<file path="config.mk">
export PLATFORM = ihp-sg13g2
export DESIGN_NAME = iter_right_shifter
export DESIGN_NICKNAME = d
export VERILOG_FILES = /design/src/rtl/iter_shift_pkg.sv /design/src/rtl/iter_right_shifter_shift_step.sv /design/src/rtl/iter_right_shifter.sv
export SDC_FILE = /design/constraint.sdc
export NUM_CORES = 1
export LEC_CHECK = 0
export BUFFER_PORTS_ARGS = -buffer_cell sg13g2_buf_4
export CAP_MARGIN = 25
export CORE_ASPECT_RATIO = 0.8
export CORE_UTILIZATION = 35
export DETAILED_ROUTE_END_ITERATION = 7
export PLACE_DENSITY_LB_ADDON = 0.15
export SLEW_MARGIN = 15
export SYNTH_ARGS = -nofsm -noshare
export SYNTH_HDL_FRONTEND = slang
export SYNTH_SLANG_ARGS = --single-unit
</file>
<file path="constraint.sdc">
create_clock -name clk -period 1.1 [get_ports clk]
set_input_delay 0.11 -clock clk [delete_from_list [all_inputs] [get_ports clk]]
set_output_delay 0.11 -clock clk [all_outputs]
set_load 0.02 [all_outputs]
</file>
<file path="src/rtl/iter_shift_pkg.sv">
// Shared widths and FSM state type for the iterative right shifter.
package iter_shift_pkg;
   localparam int WIDTH    = 8;
   localparam int SHIFT_W  = 3;
   localparam int STEP_W   = 2;
   localparam int MAX_STEP = (1 << STEP_W) - 1;

   typedef enum logic [1:0] {
      IDLE  = 2'd0,
      SHIFT = 2'd1,
      DONE  = 2'd2
   } state_t;
endpackage

</file>
<file path="src/rtl/iter_right_shifter_shift_step.sv">
// One combinational step of 0..MAX_STEP positions, logical right shift with zero fill.
module shift_step
   import iter_shift_pkg::*;
(
   input  logic [WIDTH-1:0]  work,
   input  logic [STEP_W-1:0] step,
   output logic [WIDTH-1:0]  result
);
   assign result = work >> step;
endmodule

</file>
<file path="src/rtl/iter_right_shifter.sv">
// Logical right shift of an 8-bit operand in ceil(shift/3) single-cycle steps; result valid 1+ceil(shift/3) cycles after accept.
// Result and step count are held in DONE until out_ready; no new request is accepted until then.
module iter_right_shifter
   import iter_shift_pkg::*;
(
   input  logic               clk,
   input  logic               reset,
   input  logic               in_valid,
   output logic               in_ready,
   input  logic [WIDTH-1:0]   data,
   input  logic [SHIFT_W-1:0] shift,
   output logic               out_valid,
   input  logic               out_ready,
   output logic [WIDTH-1:0]   shout,
   output logic [SHIFT_W-1:0] steps
);
   state_t               state, state_nxt;
   logic [WIDTH-1:0]     work;
   logic [SHIFT_W-1:0]   rem;
   logic [STEP_W-1:0]    step;
   logic [SHIFT_W-1:0]   rem_left;
   logic [WIDTH-1:0]     stepped;

   // Saturate the step to what is left so rem can never underflow.
   assign step     = (rem > SHIFT_W'(MAX_STEP)) ? STEP_W'(MAX_STEP) : rem[STEP_W-1:0];
   assign rem_left = rem - {{(SHIFT_W-STEP_W){1'b0}}, step};

   shift_step u_step (
      .work   (work),
      .step   (step),
      .result (stepped)
   );

   assign in_ready  = (state == IDLE);
   assign out_valid = (state == DONE);

   always_ff @(posedge clk) begin
      if (reset) state <= IDLE;
      else       state <= state_nxt;
   end

   always_comb begin
      state_nxt = state;
      case (state)
         IDLE:    if (in_valid) state_nxt = (shift == '0) ? DONE : SHIFT;
         SHIFT:   if (rem_left == '0) state_nxt = DONE;
         DONE:    if (out_ready) state_nxt = IDLE;
         default: state_nxt = IDLE;
      endcase
   end

   always_ff @(posedge clk) begin
      if (reset) begin
         work  <= '0;
         rem   <= '0;
         steps <= '0;
         shout <= '0;
      end else begin
         case (state)
            IDLE: if (in_valid) begin
               work  <= data;
               rem   <= shift;
               steps <= '0;
               if (shift == '0) shout <= data;
            end
            SHIFT: begin
               work  <= stepped;
               rem   <= rem_left;
               steps <= steps + SHIFT_W'(1);
               // shout only moves on entry to DONE, so it holds otherwise.
               if (rem_left == '0) shout <= stepped;
            end
            default: ;
         endcase
      end
   end
endmodule
</file>
==> impl_metrics.yaml, run 1 <==
hold_path:
  min_to: "steps[1]$_SDFFE_PP0P_"
  min_from: "reset"
  hold_depth: 2
  min_path_type: "in2reg"
detailed_routing:
  drt-metal2-wl_mm: 3.00
  vias_per_cell: 5.51
  wl_per_cell_um: 21.2
  drt_iter0_drc: 47
  drcViolationCount: 0
  ant_nets: 0
  wl_mm: 5.48
  wl_metal3_mm: 2.44
  dr_wl_metal4_um: 37
  drt_first_pass_iters: 4
  vias: 1422
critical_path:
  cp.required_ps: 1170
  reg2reg_from: "rem[2]$_SDFFE_PP0P_"
  critPathKind: "reg2reg"
  rrSetupSlack_ps: 90
  cp_max_fo: 8
  reg2reg_depth: 5
  r2r-end: "shout[1]$_SDFFE_PP0P_"
  start_kind: "flop"
  arrival_ps: 1070
  endpoint_kind: "flop"
flow_run:
  cap_violations: 0
synth:
  syn_inst: 185
  synth_area_leaders: "dfrbpq_1, a221oi_1, nor2_1"
  synth_top_area_share_pct: 41.1
  yosys_warnings: 1
  syn_area_um2: 2860
  syn_avg_cell_area_um2: 15.5
  yosys.area.top_type: "dfrbpq_1"
  ys_ff_latch: 24
  synth-seq-area-share_pct: 41.1
  synth_cell_type_count: 31
  ys.flop_type: "dfrbpq_1"
global_routing:
  antenna_found_initial: 0
  grt-ovfl-total: 0
  grtUsageTotal_pct: 4.94
  grt_max_degree: 9
  grt_first_pass_wirelength_mm: 9.03
  grt_pass1_vias: 1486
placed_design:
  gp_congestion: 0.471
  pre_cts_ws_ps: 8.28
  dpl_cell_area_um2: 3370
  hpwl_mm: 4.44
  dp_cells: 246
  numPortBuffers: 27
floorplan:
  initial_core_util_pct: 35.9
  core_area_um2: 7960
  die_area_um2: 15800
  io_pins: 28
  die_width_um: 136
  nWellTaps: 0
  die_h_um: 116
  fp-row-count: 21
finish:
  design_area_um2: 3520
  area_growth_pct: 23.1
  final_core_util_pct: 44.2
  fin_nets: 275
  diodes: 0
  finalNonFillerCells: 258
  drive_gt1_share_pct: 20.9
timing:
  finalClockSkew_ps: 1.14
  timing.final.ws_setup_ps: 94.6
  drv_fanout: 0
  setup_viol: 0
  min_period_over_period_pct: 91.4
  hold_violations: 0
  fin_tns_setup_ps: 0
  period_needed_ps: 1010
  tightest_slew_ps: 180
  grt_setup_unrepaired: "no"
  maxSlewViolCount: 0
  max_freq_mhz: 995
  slew_headroom_pct: 92.8
  hold_ws_ps: 74.6
cts:
  numCtsBuffers: 5
  htree_levels: 2
  cts_tree: "done"
  cts_root_buffer: "buf_4"
  hold_buffers: 0
  clockBufferDepth: 2
  clk_pin_slew_ps: 50
  clock_sinks: 24
  clk_latency_ps: 190
power:
  power.total_mw: 2.27
  vdd_drop_max_mv: 14.4
  power_density_nw_per_um2: 644
  leakagePower_nw: 291
status:
  status: "complete, no violations"
-- synth_stat cells, types with 5 or more instances --
| cell type | instances |
|---|---|
| nand3_1 | 6 |
| nand2_1 | 10 |
| inv_1 | 11 |
| dfrbpq_1 | 24 |
| nor2_1 | 15 |
| a21oi_1 | 11 |
| o21ai_1 | 10 |
| nand2b_1 | 8 |
| a221oi_1 | 13 |
| and2_1 | 12 |
| nor3_1 | 8 |
| nor2b_1 | 10 |
| and3_1 | 5 |
-- how the worst max path moves through the flow --
stage / endpoint / from / depth (start not counted)
after floorplan: shout[3]$_SDFFE_PP0P_ / state[0]$_SDFFE_PP0P_ / 6
after global placement: shout[3]$_SDFFE_PP0P_ / rem[2]$_SDFFE_PP0P_ / 5
after detailed placement: shout[3]$_SDFFE_PP0P_ / rem[2]$_SDFFE_PP0P_ / 5
after CTS: shout[3]$_SDFFE_PP0P_ / rem[2]$_SDFFE_PP0P_ / 5
after global routing: work[2]$_SDFFE_PP0P_ / rem[0]$_SDFFE_PP0P_ / 6
final: shout[1]$_SDFFE_PP0P_ / rem[2]$_SDFFE_PP0P_ / 5
-- worst max-delay path, cell delays in order, from the launching register on --
cell	delay (ps)
dfrbpq_2	230
nand2b_1	120
a221oi_1	190
buf_2	180
and2_1	100
a221oi_1	60
-- layout by cell type (no fill, tap or decap), drive strengths merged --
| cell | instances |
|---|---|
| buf | 65 |
| nand2b | 10 |
| nor2 | 17 |
| xor2 | 1 |
| nor3 | 9 |
| o21ai | 10 |
| tiehi | 24 |
| nand3b | 4 |
| mux2 | 4 |
| and2 | 12 |
| inv | 11 |
| nor2b | 11 |
| dfrbpq | 24 |
| nand2 | 10 |
| or3 | 1 |
| a21oi | 13 |
| a22oi | 1 |
| nand4 | 4 |
| nand3 | 6 |
| and3 | 5 |
| or2 | 3 |
| a221oi | 13 |
-- kinds of logic (layout without fill, tap and decap cells) --
group	after synthesis	after routing	share of synthesized area [%]
compound gates	37	37	14.7
other cells	1	24	0.254
buf+inv	26	76	10.9
flops	24	24	41.1
xor+xnor	1	1	0.508
simple gates	92	92	30.0
mux	4	4	2.54
-- final cells by class --
type,instances,area [µm²]
Fill cell,507,4440
Sequential cell,24,1180
Inverter,11,59.9
Multi-Input combinational cell,134,1360
Clock buffer,5,72.6
Tie cell,24,174
Timing Repair Buffer,60,666
-- power by group --
group          total (mW)  switching [mW]  internal, mW
logic               0.544           0.272         0.272
clock network       0.354           0.186         0.168
registers            1.37          0.0589          1.31
total                2.27           0.517          1.75
-- routing by layer --
| layer | GRT usage, % | vias to the layer above | share of wire [%] |
|---|---|---|---|
| Metal5 | 0 | - | 0 |
| Metal2 | 11.8 | 626 | 55 |
| Metal4 | 0 | 0 | 0.68 |
| Metal1 | - | 781 | - |
| Metal3 | 8.28 | 15 | 45 |
-- sequential cells by signal (all words and copies together) (netlist names) --
name   count
shout      8
work       8
rem        3
steps      3
state      2
-- repair_timing --
item / in CTS / in global routing
pin swaps: 1 / 6
setup buffers: 1 / 6
gates resized for setup: 0 / 8
setup endpoints to repair: 2 / 15
Note: power is estimated with default switching activity, not from simulation.
==> inputs of run 2 (changes only) <==
--- a/config.mk
+++ b/config.mk
@@ -8,7 +8,7 @@
 export BUFFER_PORTS_ARGS = -buffer_cell sg13g2_buf_4
 export CAP_MARGIN = 25
 export CORE_ASPECT_RATIO = 0.8
-export CORE_UTILIZATION = 35
+export CORE_UTILIZATION = 50
 export DETAILED_ROUTE_END_ITERATION = 7
 export PLACE_DENSITY_LB_ADDON = 0.15
 export SLEW_MARGIN = 15
==> run 2 against run 1 <==
Effect of this change:
- final cell count down 4.7%
- largest power group unchanged
- clock power barely moved
- setup slack worse by 22 ps
- final area is 1.1% lower
- largest cell class unchanged
==> impl_metrics.yaml, run 2 (same netlist as run 1, synthesis figures left out) <==
status:
  status: "complete, no violations"
floorplan:
  nWellTaps: 0
  fp-row-count: 17
  initial_core_util_pct: 53.0
  die_h_um: 103
  io_pins: 28
  die_width_um: 120
  die_area_um2: 12300
  core_area_um2: 5400
finish:
  n_fill_cell: 278
  area_growth_pct: 21.8
  reg.largest.list: "shout x8, work x8"
  layout_common_cells: "buf_4, tiehi, dfrbpq_1, nor2_1"
  final_common_cell: "buf_4"
  diodes: 0
  design_area_um2: 3480
  fin_nets: 263
  drive_gt1_share_pct: 21.1
  final_core_util_pct: 64.5
  finalNonFillerCells: 246
cts:
  cts_root_buffer: "buf_4"
  hold_buffers: 0
  htree_levels: 2
  clock_sinks: 24
  clk_pin_slew_ps: 50
  clk_latency_ps: 200
  clockBufferDepth: 2
  cts_tree: "done"
  numCtsBuffers: 5
detailed_routing:
  vias_per_cell: 5.91
  wl_per_cell_um: 22.2
  wl_mm: 5.47
  drcViolationCount: 0
  vias: 1454
  drt_iter0_drc: 82
  drt_first_pass_iters: 4
  ant_nets: 0
power:
  leakagePower_nw: 142
  power.total_mw: 2.29
  vdd_drop_max_mv: 5.60
  power_density_nw_per_um2: 657
placed_design:
  dpl_cell_area_um2: 3360
  pre_cts_ws_ps: 46.5
  hpwl_mm: 4.24
  numPortBuffers: 27
  dp_cells: 237
  gp_congestion: 0.472
timing:
  min_period_over_period_pct: 93.4
  timing.final.ws_setup_ps: 72.1
  hold_ws_ps: 79.1
  drv_fanout: 0
  finalClockSkew_ps: 4.00
  fin_tns_setup_ps: 0
  hold_violations: 0
  max_freq_mhz: 973
  slew_headroom_pct: 90.1
  period_needed_ps: 1030
  tightest_slew_ps: 247
  setup_viol: 0
  maxSlewViolCount: 0
critical_path:
  arrival_ps: 1090
  endpoint_kind: "flop"
  start_kind: "flop"
  cp_max_fo: 8
  critPathKind: "reg2reg"
  cp.required_ps: 1160
global_routing:
  grtUsageTotal_pct: 6.43
  grt_pass1_vias: 1440
  grt_first_pass_wirelength_mm: 8.83
  antenna_found_initial: 0
  grt-ovfl-total: 0
  grt_max_degree: 9
hold_path:
  min_path_type: "in2reg"
flow_run:
  cap_violations: 0
-- run 2: cell types whose count changed in the layout (fill, tap and decap cells not counted) --
cell,delta
buf_1,-10
buf_2,-5
buf_4,-1
buf_8,+4
-- run 2: cell type report --
cell class | count | area [µm²] | share of cell area (%)
clock buffers | 5 | 72.6 | 2.08
inverters | 11 | 59.9 | 1.72
multi-input cells | 134 | 1360 | 39.2
flip-flops and latches | 24 | 1180 | 34.0
tie cells | 24 | 174 | 5.00
repair buffers | 48 | 628 | 18.0
-- run 2: critical path, stage by stage, from the launching register on --
cell	delay [ps]
dfrbpq_2	240
nand2b_1	100
a221oi_1	210
buf_4	180
and2_1	100
a221oi_1	70
-- run 2: power by group --
| group | switching, mW | internal (mW) |
|---|---|---|
| combinational | 0.277 | 0.281 |
| clock | 0.189 | 0.168 |
| sequential | 0.0636 | 1.31 |
| total | 0.530 | 1.76 |
-- run 2: what timing repair did --
action | CTS | global route
gates resized for setup | 0 | 8
setup buffers | 0 | 4
endpoints found under the setup margin | 0 | 14
-- run 2: worst paths after layout --
| path | end | start | slack, ps | depth (start not counted) |
|---|---|---|---|---|
| worst min register to register | shout[0]$_SDFFE_PP0P_ | shout[0]$_SDFFE_PP0P_ | 310 | 2 |
| worst min-delay path | shout[6]$_SDFFE_PP0P_ | reset | 80 | 2 |
| worst max register to register | shout[4]$_SDFFE_PP0P_ | state[0]$_SDFFE_PP0P_ | 70 | 5 |
| worst max-delay path | shout[4]$_SDFFE_PP0P_ | state[0]$_SDFFE_PP0P_ | 70 | 5 |
-- run 2: metal layers --
metal | routed length, µm | GRT usage [%]
Metal5 | 0 | 0
Metal2 | 2920 | 15.9
Metal3 | 2430 | 10.4
Metal4 | 121 | 0
==> inputs of run 3 (changes only) <==
--- a/config.mk
+++ b/config.mk
@@ -10,7 +10,7 @@
 export CORE_ASPECT_RATIO = 0.8
 export CORE_UTILIZATION = 50
 export DETAILED_ROUTE_END_ITERATION = 7
-export PLACE_DENSITY_LB_ADDON = 0.15
+export PLACE_DENSITY = 0.74
 export SLEW_MARGIN = 15
 export SYNTH_ARGS = -nofsm -noshare
 export SYNTH_HDL_FRONTEND = slang
==> run 3 against run 2 <==
Effect of this change:
- setup slack lost 27 ps
- first-iteration DRC count grew 71%
- clock skew grew 1.5 ps
- final cell count grew 4.5%
- count of clock-buffer cells in the layout is the same
- via count grew 2.7%
- critical path depth shrank 1
==> impl_metrics.yaml, run 3 (same netlist as run 1, synthesis figures left out) <==
status:
  status: "complete, no violations"
finish:
  final_common_cell: "buf_4"
  reg.largest.list: "shout x8, work x8"
  n_fill_cell: 296
  multiInputGateArea_um2: 1370
  diodes: 0
  layout_common_cells: "buf_4, tiehi, buf_1, dfrbpq_1, nor2_1"
  final_core_util_pct: 65.2
  finalNonFillerCells: 257
  design_area_um2: 3520
  fin_nets: 274
  final-seq-area_um2: 1180
  drive_gt1_share_pct: 21.4
  area_growth_pct: 23.1
critical_path:
  critPathKind: "reg2reg"
  arrival_ps: 1090
  start_kind: "flop"
  rrSetupSlack_ps: 50
  r2r-end: "shout[4]$_SDFFE_PP0P_"
  cp.required_ps: 1140
  crit_end: "shout[4]$_SDFFE_PP0P_"
  cp_max_fo: 8
  reg2reg_depth: 4
  endpoint_kind: "flop"
  reg2reg_from: "rem[1]$_SDFFE_PP0P_"
  crit_path_start: "rem[1]$_SDFFE_PP0P_"
cts:
  clk_latency_ps: 200
  clockBufferDepth: 2
  htree_levels: 2
  clock_sinks: 24
  clk_pin_slew_ps: 50
  cts_root_buffer: "buf_4"
  cts_tree: "done"
  numCtsBuffers: 5
timing:
  timing.final.ws_setup_ps: 45.5
  grt_setup_unrepaired: "yes"
  drv_fanout: 0
  period_needed_ps: 1050
  hold_violations: 0
  slew_headroom_pct: 92.6
  maxSlewViolCount: 0
  finalClockSkew_ps: 5.52
  tightest_slew_ps: 186
  min_period_over_period_pct: 95.9
  setup_viol: 0
  max_freq_mhz: 948
floorplan:
  core_area_um2: 5400
  die_h_um: 103
  initial_core_util_pct: 53.0
  die_area_um2: 12300
  io_pins: 28
  die_width_um: 120
  fp-row-count: 17
  nWellTaps: 0
detailed_routing:
  drt_first_pass_iters: 4
  wl_metal3_mm: 2.41
  drt-metal2-wl_mm: 3.10
  vias: 1493
  drt_iter0_drc: 140
  ant_nets: 0
  wl_mm: 5.67
  dr_wl_metal4_um: 160
  vias_per_cell: 5.81
  wl_per_cell_um: 22.1
  drcViolationCount: 0
flow_run:
  cap_violations: 0
power:
  power_density_nw_per_um2: 651
  power.total_mw: 2.29
  vdd_drop_max_mv: 8.22
  leakagePower_nw: 135
placed_design:
  dpl_cell_area_um2: 3340
  gp_congestion: 0.477
  numPortBuffers: 27
  hpwl_mm: 4.44
  pre_cts_ws_ps: 8.78
  dp_cells: 241
global_routing:
  grtUsageTotal_pct: 6.71
  grt_pass1_vias: 1499
  grt_first_pass_wirelength_mm: 9.35
  grt-ovfl-total: 0
  antenna_found_initial: 0
  grt_max_degree: 9
hold_path:
  min_path_type: "in2reg"
## run 3: final cells by class
class | instances | area share [%]
tie cells | 24 | 4.95
flip-flops and latches | 24 | 33.6
inverters | 11 | 1.70
repair buffers | 59 | 18.8
clock buffers | 5 | 2.06
multi-input cells | 134 | 38.9
## run 3: what timing repair did
| item | 4_1_cts | 5_1_grt |
|---|---|---|
| gates resized for setup | 1 | 8 |
| setup endpoints to repair | 1 | 15 |
| endpoints found under the hold margin | 0 | 0 |
| setup buffers | 0 | 11 |
| hold buffers | 0 | 0 |
| pin swaps | 1 | 5 |
## run 3: worst max-delay path, cell delays in order, from the launching register on
cell and delay [ps]:
dfrbpq_1 290, nor2_2 140, o21ai_1 70, nand4_1 180, a221oi_1 210
## run 3: power breakdown
| part | total [mW] | internal [mW] | switching, mW |
|---|---|---|---|
| clock network | 0.360 | 0.168 | 0.192 |
| registers | 1.37 | 1.31 | 0.0637 |
| logic | 0.559 | 0.276 | 0.283 |
| total | 2.29 | 1.75 | 0.539 |
## run 3: stage by stage
step | TNS [ps] | hold WS (ps)
final | 0 | 74.9
after global routing | -58.6 | 61.9
after CTS | 0 | 68.6
after detailed placement | 0 | 272
after global placement | 0 | 270
after floorplan | 0 | 224
## run 3: metal layers
metal   global-route usage, %  vias to the layer above  share of wire (%)
Metal1                      -                      780                  -
Metal2                   16.8                      670                 55
Metal3                   10.6                       43                 42
Metal4                  0.190                        0                2.8
Metal5                      0                        -                  0
## run 3: worst min-delay path by stage
stage / slack (ps) / cells after the start / start / endpoint
after floorplan: 220 / 2 / shift[1] / rem[1]$_SDFFE_PP0P_
after global placement: 270 / 2 / reset / shout[6]$_SDFFE_PP0P_
after global routing: 60 / 2 / reset / work[6]$_SDFFE_PP0P_
after CTS: 70 / 2 / reset / shout[6]$_SDFFE_PP0P_
after detailed placement: 270 / 2 / reset / shout[6]$_SDFFE_PP0P_
final: 70 / 2 / reset / work[6]$_SDFFE_PP0P_
